## src/rtl/gcd_result_queue.sv

```systemverilog
// Circular result FIFO placed after gcd_coprocessor, with val/rdy on both sides.
// Optional GCD_RESULT_QUEUE_TAG_EN adds an 8-bit enqueue sequence tag per entry.
module gcd_result_queue #(
    parameter int W     = 16,
    parameter int DEPTH = 4
) (
    input  logic                       clk,
    input  logic                       reset,
    input  logic                       in_val,
    input  logic [W-1:0]               in_bits,
    output logic                       in_rdy,
    output logic                       out_val,
    output logic [W-1:0]               out_bits,
    input  logic                       out_rdy,
`ifdef GCD_RESULT_QUEUE_TAG_EN
    output logic [7:0]                 out_tag,
`endif
    output logic [$clog2(DEPTH):0]     count,
    output logic                       full,
    output logic                       empty
);

    localparam int AW = $clog2(DEPTH);
`ifdef GCD_RESULT_QUEUE_TAG_EN
    localparam int SW = W + 8;
`else
    localparam int SW = W;
`endif
    localparam logic [AW:0] DEPTH_C = (AW+1)'(DEPTH);

    logic [SW-1:0] mem_q [DEPTH];
    logic [AW-1:0] wp_q, wp_d;
    logic [AW-1:0] rp_q, rp_d;
    logic [AW:0]   count_q, count_d;
    logic [SW-1:0] entry_d;
    logic          enq;
    logic          deq;

    // Handshake readiness comes from registered occupancy only.
    assign full    = (count_q == DEPTH_C);
    assign empty   = (count_q == '0);
    assign in_rdy  = ~full;
    assign out_val = ~empty;
    assign count   = count_q;

    assign enq = in_val & in_rdy;
    assign deq = out_val & out_rdy;

`ifdef GCD_RESULT_QUEUE_TAG_EN
    logic [7:0] tag_cnt_q, tag_cnt_d;

    assign entry_d   = {tag_cnt_q, in_bits};
    assign tag_cnt_d = enq ? tag_cnt_q + 8'd1 : tag_cnt_q;
    assign out_tag   = mem_q[rp_q][W +: 8];

    always_ff @(posedge clk) begin
        if (!reset) begin
            tag_cnt_q <= 8'd0;
        end else begin
            tag_cnt_q <= tag_cnt_d;
        end
    end
`else
    assign entry_d = in_bits;
`endif

    assign out_bits = mem_q[rp_q][W-1:0];

    always_comb begin
        wp_d    = wp_q;
        rp_d    = rp_q;
        count_d = count_q;
        if (enq) begin
            wp_d = wp_q + 1'b1;
        end
        if (deq) begin
            rp_d = rp_q + 1'b1;
        end
        case ({enq, deq})
            2'b10:   count_d = count_q + 1'b1;
            2'b01:   count_d = count_q - 1'b1;
            default: count_d = count_q;
        endcase
    end

    always_ff @(posedge clk) begin
        if (!reset) begin
            wp_q    <= '0;
            rp_q    <= '0;
            count_q <= '0;
        end else begin
            wp_q    <= wp_d;
            rp_q    <= rp_d;
            count_q <= count_d;
        end
    end

    // Entries are cleared on reset so the head never reads as X.
    generate
        for (genvar gi = 0; gi < DEPTH; gi++) begin : g_entry
            always_ff @(posedge clk) begin
                if (!reset) begin
                    mem_q[gi] <= '0;
                end else if (enq && (wp_q == AW'(gi))) begin
                    mem_q[gi] <= entry_d;
                end
            end
        end
    endgenerate

endmodule

```

## config.mk

```make
export PLATFORM = ihp-sg13g2
export DESIGN_NAME = gcd_result_queue
export DESIGN_NICKNAME = d
export VERILOG_FILES = /design/src/rtl/gcd_result_queue.sv
export SDC_FILE = /design/constraint.sdc
export NUM_CORES = 1
export LEC_CHECK = 0
export BUFFER_PORTS_ARGS = -buffer_cell sg13g2_buf_2
export CORE_AREA = 22 22 131 134
export DETAILED_ROUTE_END_ITERATION = 10
export DIE_AREA = 0 0 153 156
export PLACE_DENSITY = 0.82
export REMOVE_ABC_BUFFERS = 1
export SLEW_MARGIN = 15
export SYNTH_ARGS = -nofsm -noshare
export SYNTH_HDL_FRONTEND = slang
export SYNTH_SLANG_ARGS = --single-unit
```

## constraint.sdc

```tcl
create_clock -name clk -period 1.45 [get_ports clk]
set_input_delay 0.0725 -clock clk [delete_from_list [all_inputs] [get_ports clk]]
set_output_delay 0.0725 -clock clk [all_outputs]
set_load 0.02 [all_outputs]
```

Word level (Yosys, flattened, before mapping)
Memory sizes are Yosys's and may differ from the RTL's. A register that Yosys moved wholly into a read port is not among the register bits.
Index checks and enable logic that the tools add are counted.
{ "word_totals": {"regBits": 7, "ramBits": 64, "in_bits": 20, "out_inout_bits": 23, "word_cells": 49, "memories": 1} }
{ "memory_table": {"columns": ["memory", "depth", "word_bits", "read_ports", "rd_clocked_by_memory_dff", "wr", "line", "text"], "rows": [
  ["mem_q", 4, 16, 1, 1, 4, "31", "logic [SW-1:0] mem_q [DEPTH];"]
]} }
{ "op_classes": {"n_addsub": 4, "eq_ne": 6, "mux": 20, "bitwise_logic": 8, "reduce_logical": 7} }
{ "ops": {"columns": ["operator", "count"], "rows": [
  ["2-to-1 mux 16 bit", 4],
  ["2-to-1 mux 1 bit", 13],
  ["equality test 2 bit (second input constant)", 3],
  ["one-hot mux 3 bit (2 select lines)", 1],
  ["adder 2 x 1 -> 2 bit (second input constant)", 2],
  ["equality test 2 x 1 -> 1 bit (second input constant)", 2],
  ["logical AND 1 bit", 4],
  ["2-to-1 mux 2 bit", 2],
  ["OR 1 bit", 4],
  ["adder 3 x 1 -> 3 bit (second input constant)", 1],
  ["equality test 3 bit (second input constant)", 1],
  ["logical NOT 3 bit", 1],
  ["subtractor 3 x 1 -> 3 bit (second input constant)", 1],
  ["bitwise AND 1 bit", 2],
  ["logical NOT 2 bit", 1],
  ["inverter 1 bit", 2],
  ["nonzero test 2 bit", 1]
]} }

Longest topological paths before layout
Gate-level depths: netlist of run 1.
{ "logic_depth": {"ltp_word": 8, "ltp_mapped": 7} }

Worst setup path after synthesis of run 1
OpenSTA, ideal clock, no wires.
{ "synth_timing": {"kind": "reg2reg", "from": "register count_q[1], in the netlist count[1]", "to": "register (tool-made name)", "setup_ns": 0.124, "arrival_ns": 1.038, "required_time_ns": 1.326, "path_slack_ns": 0.289, "stages_incl_launch_ff": 7, "n_path_buf": 1, "period_less_slack_ns": 1.161, "cell_sequence": "dfrbpq_1 -> buf_8 -> nor3_1 -> inv_1 -> nand2_1 -> xor2_1 -> nor2_1"} }
{ "synth_rtl": {"columns": ["item", "line", "text"], "rows": [
  ["from (decl)", "34", "logic [AW:0] count_q, count_d;"],
  ["from (signal assigned)", "94", "count_q <= count_d;"]
]} }

==> flow_summary.json, run 1 <==
{
  "p_int_mw": 3.93,
  "seqPwrFrac_pct": 60.9,
  "routabilityCongestion": 0.502,
  "syn_area_per_cell_um2": 20.4,
  "synth_comb_area_leader": "multiplexers",
  "die-area_um2": 23900,
  "status": "complete, but fails checks",
  "p_sw_mw": 0.788,
  "drv_cap": 0,
  "preCtsSetupSlack_ns": 0.285,
  "drv_slew": 0,
  "crit_path_max_fanout": 8,
  "diodes": 0,
  "fin_nets": 503,
  "timing.rr.end": "mem_q[1][2]",
  "synth_area_leaders": "dfrbpq_1 (54%), mux4_1 (9.2%), mux2_1 (8.8%)",
  "hold_viol_final": 0,
  "antenna_found_initial": 0,
  "hold_depth": 4,
  "worst_ep_arrival_time_ns": 1.26,
  "start_kind": "register",
  "min_path_type": "in2reg",
  "synth_compound_area_share_pct": 5.79,
  "cts_tree": "done",
  "max_stage_delay_ns": 0.29,
  "tns_ns": 0,
  "r2r_start": "wp_q[0]",
  "ant_nets": 0,
  "syn-instance-count": 324,
  "die_h_um": 156,
  "grt_setup_unrepaired": "no",
  "rrSetupSlack_ns": 0.28,
  "drive_gt1_share_pct": 13.7,
  "drtIter0Drc": 94,
  "core-area_um2": 11900,
  "ios": 43,
  "required_ns": 1.38,
  "start_util_pct": 55.6,
  "grt_overflow": 0,
  "synth.yosys.seq_area_share_pct": 54.1,
  "vias": 2683,
  "finClkSkew_ns": 0.00597,
  "postLayoutSetupSlackWorst_ns": 0.121,
  "synth_seq_cells": 73,
  "yosys_warnings": 1,
  "finalWirelength_um": 11700,
  "clk_latency_ns": 0.34,
  "crit_path_cell_trace": "buf_2 -> mux4_1 -> buf_2",
  "pwr-share-comb_pct": 9.7,
  "grt_pass1_wl_um": 18500,
  "cts_buffers": 17,
  "row_count": 29,
  "htree_levels": 4,
  "areaGrowthSynthToFinish_pct": 24.3,
  "r2r_cells": 5,
  "final_util_pct": 69.1,
  "slew_headroom_pct": 88.0,
  "taps": 0,
  "finalSetupViolCount": 0,
  "violations": "max-fanout violations",
  "die_x_um": 153,
  "cts_resized": 0,
  "drtPass1Iterations": 4,
  "drv_fanout": 1,
  "crit_buf_inv": 2,
  "synthXorXnorAreaFrac_pct": 0.878,
  "whs_ns": 0.0178,
  "cts-root-buf": "buf_4",
  "post-route-drc-count": 0,
  "dpl.cell_count": 448,
  "p_sw_share_pct": 16.7,
  "yosysTopAreaCell": "dfrbpq_1",
  "period_needed_ns": 1.33,
  "synth.mux.area_fraction_pct": 18.0,
  "ir_drop_mv": 5.62,
  "max_freq_mhz": 752,
  "p_leak_nw": 282,
  "powerDensity_nw_per_um2": 574,
  "port_buffers": 42,
  "hpwl_um": 8710,
  "path_delay_family": "buffers and inverters",
  "synth_flop_cell": "dfrbpq_1",
  "path_clk_slew_ns": 0.03,
  "ys_types": 30,
  "nFillCells": 531,
  "fin_cells": 488,
  "grt_use_total_pct": 6.98,
  "syn-cell-area_um2": 6610,
  "cp-end-kind": "primary output",
  "cts.sinks": 73,
  "wl_per_cell_um": 24.1,
  "hp-start": "out_rdy",
  "synthTopCellsByCount": "dfrbpq_1 (73), a21oi_1 (37), nand2_1 (37)",
  "cts.path.max_buffers": 2,
  "yosys.area.top_type_share_pct": 54.1,
  "synth-simple-area-share_pct": 16.7,
  "critical-path-slowest-cell": "mux4_1",
  "grt_max_degree": 17,
  "synth.most_common_cell": "dfrbpq_1",
  "crit_top_cell": "buf_2",
  "grt_pass1_vias": 2853,
  "fin_crit_sh_pct": 91.7,
  "p_clk_share_pct": 29.5,
  "crit_type": "reg2out",
  "worstMarginPinSlew_ns": 0.301,
  "via_per_inst": 5.50
}
==> flip-flops by register name (all words and copies together) (netlist names), named ones only <==
signal and flops:
count 3, wp_q 2, rp_q 2, mem_q 64
==> stage by stage <==
step | cell area, µm² | power, mW
2_1_floorplan | 6870 | 3.18
3_3_place_gp | 7520 | 3.31
3_5_place_dp | 7520 | 3.32
4_1_cts | 8220 | 4.74
5_1_grt | 8220 | 4.86
6_report | 8220 | 4.72
==> how the worst max path moves through the flow <==
| stage | slack [ns] | end | cells past startpoint |
|---|---|---|---|
| after CTS | 0.1 | out_bits[10] | 3 |
| after global routing | 0.05 | out_bits[14] | 3 |
| after global placement | 0.34 | mem_q[3][9] | 6 |
| after floorplan | 0.03 | mem_q[0][0] | 4 |
| final | 0.12 | out_bits[10] | 3 |
| after detailed placement | 0.28 | mem_q[1][4] | 5 |
==> placed cells by master (no fill, tap or decap), drive strengths merged <==
cell type / instances
a21oi: 38
a221oi: 1
and2: 32
and3: 1
and4: 1
buf: 93
dfrbpq: 73
dlygate4sd3: 16
inv: 12
mux2: 32
mux4: 16
nand2: 37
nand2b: 32
nand3: 6
nand3b: 2
nand4: 1
nor2: 9
nor2b: 3
nor3: 1
nor4: 1
o21ai: 2
or2: 1
or4: 1
tiehi: 73
xnor2: 2
xor2: 2
==> cell type report <==
| cell class | count | area, µm² | area share [%] |
|---|---|---|---|
| clock inverters | 7 | 38.1 | 0.464 |
| inverters | 5 | 27.2 | 0.331 |
| flip-flops and latches | 73 | 3580 | 43.5 |
| clock buffers | 17 | 392 | 4.77 |
| repair buffers | 92 | 914 | 11.1 |
| tie cells | 73 | 530 | 6.45 |
| multi-input cells | 221 | 2740 | 33.3 |
==> kinds of logic after synthesis <==
family | after synthesis
other | 1
buffers and inverters | 29
AOI/OAI and AO/OA | 41
xor gates and xnor gates | 4
muxes | 48
DFF | 73
and+or+nand+nor | 128
==> timing repair <==
item / 4_1_cts / 5_1_grt
setup buffers: 0 / 0
hold buffers: 16 / 0
hold endpoints to repair: 64 / 0
==> power by group through the flow <==
stage	logic [mW]	registers [mW]	clock network [mW]
floorplan	0.276	2.90	0
CTS	0.456	2.87	1.41
detailed placement	0.427	2.90	0
global route	0.491	2.88	1.49
global placement	0.418	2.90	0
finish	0.455	2.87	1.39
==> per-layer routing <==
metal   vias up  wire, µm  GRT usage (%)  part of all wire (%)
Metal1     1433         -              -                     -
Metal2     1223      6570           17.8                    56
Metal3       27      5090           11.0                    43
Metal4        0        84              0                  0.72
Metal5        -         0              0                     0
==> worst min-delay path: stages <==
cell and delay, ns:
buf_2 0.07, nand2_1 0.04, xor2_1 0.09, nor2_1 0.04
(Power assumes the default switching activity.)
==> inputs of run 2 (changes only) <==
==> constraint.sdc (replaced) <==
create_clock -name clk -period 1.45 [get_ports clk]
set_input_delay 0.2175 -clock clk [delete_from_list [all_inputs] [get_ports clk]]
set_output_delay 0.2175 -clock clk [all_outputs]
set_load 0.02 [all_outputs]
==> run 2 against run 1 <==
Fmax is 2.3% lower. Worst setup slack worse by 0.032 ns. Sequential power hardly changed. Hold slack better by 0.060 ns. First-iteration DRC count is 31% higher. Clock power hardly changed. Core utilization is 2.2 points lower. The run still ends with max-fanout violations unresolved. Routed wire length is 5.2% lower. Largest cell class unchanged. Power is 0.80% lower.
==> flow_summary.json, run 2 (synthesized netlist as in run 1, its figures left out) <==
{
  "status": "complete, but fails checks",
  "violations": "max-fanout violations",
  "min_path_type": "in2reg",
  "largest_register_ffs": 64,
  "grt_pass1_vias": 2789,
  "cts_resized": 0,
  "grt_setup_unrepaired": "no",
  "start_kind": "register",
  "cts.path.max_buffers": 2,
  "die-area_um2": 23900,
  "die_h_um": 156,
  "clk_latency_ns": 0.33,
  "hp-start": "in_bits[4]",
  "cts.sinks": 73,
  "final_cell_mix": "dfrbpq_1 (73), tiehi (73), buf_2 (45), nand2_1 (37), a21oi_1 (37)",
  "ant_nets": 0,
  "row_count": 29,
  "period_needed_ns": 1.36,
  "cts_tree": "done",
  "port_buffers": 42,
  "worstMarginPinSlew_ns": 0.252,
  "fin_crit_sh_pct": 93.9,
  "p_total_mw": 4.68,
  "r2r_cells": 6,
  "top_register": "mem_q",
  "ios": 43,
  "drv_fanout": 1,
  "hpwl_um": 8380,
  "finalSetupViolCount": 0,
  "antenna_found_initial": 0,
  "routabilityCongestion": 0.511,
  "hold_buffers": 0,
  "die_x_um": 153,
  "max_freq_mhz": 735,
  "p_leak_nw": 288,
  "crit_type": "reg2out",
  "drtIter0Drc": 123,
  "finClkSkew_ns": 0.00482,
  "required_ns": 1.23,
  "wl_per_cell_um": 23.5,
  "taps": 0,
  "hold_viol_final": 0,
  "finalWirelength_um": 11100,
  "drv_cap": 0,
  "cts_buffers": 17,
  "cts_setup_buffers": 0,
  "grt_pass1_wl_um": 17800,
  "diodes": 0,
  "via_per_inst": 5.44,
  "areaGrowthSynthToFinish_pct": 20.2,
  "crit_path_max_fanout": 8,
  "vias": 2579,
  "htree_levels": 4,
  "whs_ns": 0.0775,
  "r2r_start": "wp_q[0]",
  "powerDensity_nw_per_um2": 588,
  "start_util_pct": 55.6,
  "hold_depth": 3,
  "path_clk_slew_ns": 0.03,
  "grt_max_degree": 17,
  "drive_gt1_share_pct": 13.5,
  "ir_drop_mv": 5.29,
  "core-area_um2": 11900,
  "grt_use_total_pct": 6.64,
  "worst_ep_arrival_time_ns": 1.14,
  "fin_nets": 489,
  "slew_headroom_pct": 90.0,
  "cp-end-kind": "primary output",
  "grt_overflow": 0,
  "drv_slew": 0,
  "whs_endpoint": "mem_q[1][4]",
  "post-route-drc-count": 0,
  "rrSetupSlack_ns": 0.31,
  "timing.rr.end": "mem_q[1][13]",
  "drtPass1Iterations": 4,
  "cts-root-buf": "buf_4"
}
==> run 2: cell types whose count changed in the layout (fill, tap and decap cells not counted), sizes merged <==
cell / change
buf: +2
dlygate4sd3: -16
==> run 2: per-stage QoR <==
| stage | util (%) | instances | area [µm²] | setup WS [ns] | setup TNS (ns) |
|---|---|---|---|---|---|
| 4_1_cts | 66.8 | 474 | 7950 | 0.0547 | 0 |
| 3_5_place_dp | 63.2 | 450 | 7520 | 0.237 | 0 |
| 5_1_grt | 66.8 | 474 | 7950 | 0.00716 | 0 |
| 2_1_floorplan | - | 372 | 6870 | -0.103 | -1.64 |
| 3_3_place_gp | 63.2 | 450 | 7520 | 0.267 | 0 |
| 6_report | 66.8 | 474 | 7950 | 0.0889 | 0 |
==> run 2: final cells by class <==
type	instances	area (µm²)
Inverter	5	27.2
Timing Repair Buffer	78	648
Sequential cell	73	3580
Clock inverter	7	38.1
Multi-Input combinational cell	221	2740
Fill cell	562	3940
Clock buffer	17	392
Tie cell	73	530
==> run 2: worst max path at each step <==
| stage | slack (ns) | depth (start not counted) | endpoint |
|---|---|---|---|
| floorplan | -0.10 | 4 | mem_q[0][0] |
| global placement | 0.27 | 7 | mem_q[1][13] |
| detailed placement | 0.24 | 7 | mem_q[1][8] |
| CTS | 0.05 | 3 | out_bits[15] |
| global route | 0.007 | 3 | out_bits[15] |
| finish | 0.09 | 3 | out_bits[15] |
==> run 2: power by group <==
part,internal [mW],switching [mW]
Combinational,0.222,0.204
Sequential,2.84,0.0314
Clock,0.845,0.539
==> run 2: worst max-delay path, stage by stage, from the launching register on <==
cell	delay, ns
dfrbpq_1	0.18
buf_2	0.22
mux4_1	0.30
buf_2	0.11
==> run 2: layer usage <==
metal | wire [µm] | GRT usage (%)
Metal3 | 4850 | 10.2
Metal5 | 0 | 0
Metal2 | 6060 | 17.3
Metal4 | 215 | 0.0787
==> inputs of run 3 (changes only) <==
Settings changed: CORE_AREA 22 22 131 134 to 22 22 163 110, DIE_AREA 0 0 153 156 to 0 0 185 132, HOLD_SLACK_MARGIN set to 0.03.
==> run 3 against run 2 <==
The run still ends with max-fanout violations unresolved. Global-route usage shrank 0.15 points. Non-clock buffer count rose by 1. Count of clock-buffer cells in the layout is the same. Routed wire length grew 2.6%. Die area grew 2.3%. Final cell count increased by 0.21%. Final area up 5.0%. Flip-flop and latch count stayed put. Via count unchanged. Core utilization rose by 1.4 points. Hold slack improved by 0.042 ns. Critical path type unchanged. Critical endpoint is now out_bits[0].
==> flow_summary.json, run 3 (synthesized netlist as in run 1, its figures left out) <==
{
  "start_kind": "register",
  "finClkSkew_ns": 0.00925,
  "fin_crit_sh_pct": 89.1,
  "cts.sinks": 73,
  "crit_path_cell_trace": "buf_4 -> mux4_1 -> buf_2",
  "drv_cap": 0,
  "grt_overflow": 0,
  "vias": 2579,
  "cp-end-kind": "primary output",
  "ios": 43,
  "finalSetupViolCount": 0,
  "crit_path_max_fanout": 5,
  "grt_pass1_vias": 2796,
  "critical-path-slowest-cell": "dfrbpq_2",
  "hpwl_um": 8670,
  "wl_metal3_um": 5230,
  "nFillCells": 568,
  "period_needed_ns": 1.29,
  "core-area_um2": 12200,
  "grt_pass1_wl_um": 17800,
  "path_delay_family": "buffers and inverters",
  "top_register": "mem_q",
  "dpl_cell_area_um2": 7550,
  "p_total_mw": 5.66,
  "port_buffers": 42,
  "wl_per_cell_um": 24.0,
  "drtPass1Iterations": 4,
  "status": "complete, but fails checks",
  "drive_gt1_share_pct": 14.7,
  "ant_nets": 0,
  "path_clk_slew_ns": 0.03,
  "final_cell_mix": "tiehi (73), dfrbpq_1 (72), buf_2 (48), nand2_1 (37), a21oi_1 (37)",
  "grt_max_degree": 17,
  "fin_nets": 490,
  "clk_latency_ns": 0.30,
  "slew_headroom_pct": 89.7,
  "worst_ep_arrival_time_ns": 1.07,
  "routabilityCongestion": 0.497,
  "largest_register_ffs": 64,
  "finalWirelength_um": 11400,
  "start_util_pct": 54.1,
  "regArea_um2": 3580,
  "hold_viol_final": 0,
  "wl_metal2_um": 6120,
  "metal4_length_um": 73,
  "areaGrowthSynthToFinish_pct": 26.2,
  "cts.path.max_buffers": 2,
  "required_ns": 1.23,
  "row_count": 23,
  "htree_levels": 4,
  "max_freq_mhz": 774,
  "worstMarginPinSlew_ns": 0.259,
  "final_cell_area_um2": 8340,
  "post-route-drc-count": 0,
  "drv_slew": 0,
  "grt_setup_unrepaired": "no",
  "die_x_um": 185,
  "via_per_inst": 5.43,
  "min_path_type": "in2reg",
  "ir_drop_mv": 6.15,
  "crit_buf_inv": 2,
  "drv_fanout": 1,
  "die_h_um": 132,
  "cts_setup_buffers": 0,
  "powerDensity_nw_per_um2": 678,
  "crit_type": "reg2out",
  "die-area_um2": 24400,
  "cts_resized": 0,
  "multiInputGateArea_um2": 2740,
  "max_stage_delay_ns": 0.26,
  "cts-root-buf": "buf_8",
  "cts_tree": "done",
  "taps": 0,
  "antenna_found_initial": 0,
  "p_leak_nw": 297,
  "hold_buffers": 0,
  "violations": "max-fanout violations",
  "diodes": 0,
  "cts_buffers": 17,
  "grt_use_total_pct": 6.49,
  "drtIter0Drc": 88,
  "layout_commonest_cell": "tiehi"
}
==> run 3: changes by cell type in the layout (fill, tap and decap cells not counted), sizes merged <==
cell,delta
buf,+1
==> run 3: through the flow <==
step	setup slack (ns)	util, %	instances	setup TNS [ns]	hold WS [ns]
5_1_grt	0.0643	68.2	475	0	0.0949
3_5_place_dp	0.173	61.7	451	0	0.296
6_report	0.158	68.2	475	0	0.120
2_1_floorplan	-0.103	-	372	-1.64	0.283
4_1_cts	0.0297	68.2	475	0	0.0959
3_3_place_gp	0.248	61.7	451	0	0.291
==> run 3: worst reg2reg max path: cells and delay by family, from the launching register on <==
family,cells,stage delay [ns]
AOI/OAI and AO/OA,1,0.11
and+or+nand+nor,2,0.21
muxes,1,0.22
DFF,1,0.20
buffers and inverters,1,0.24
==> run 3: report_power, final <==
group / switching [mW] / internal (mW)
logic: 0.202 / 0.225
clock network: 0.688 / 1.66
registers: 0.0373 / 2.84
==> run 3: path summary, 6_finish.rpt <==
| kind | start | endpoint | slack [ns] | cells after the start |
|---|---|---|---|---|
| worst max-delay path | register | out_bits[0] | 0.16 | 3 |
| worst min-delay path | in_bits[4] | mem_q[1][4] | 0.12 | 3 |
| worst max register to register | count[1] | mem_q[0][11] | 0.35 | 5 |
| worst min register to register | mem_q[3][8] | mem_q[3][8] | 0.30 | 2 |
==> run 3: area by class of cell <==
type / count / share of cell area [%]
clock inverter: 7 / 0.457
tie: 73 / 6.35
multi-input combinational: 221 / 32.8
inverter: 5 / 0.326
timing repair buffer: 79 / 8.20
sequential: 73 / 42.9
clock buffer: 17 / 8.98
==> run 3: routing by layer <==
metal   vias up  track usage, %  share of wire (%)
Metal4        0          0.0370               0.64
Metal3       18            11.2                 46
Metal5        -               0                  0
Metal2     1153            15.2                 54
Metal1     1408               -                  -
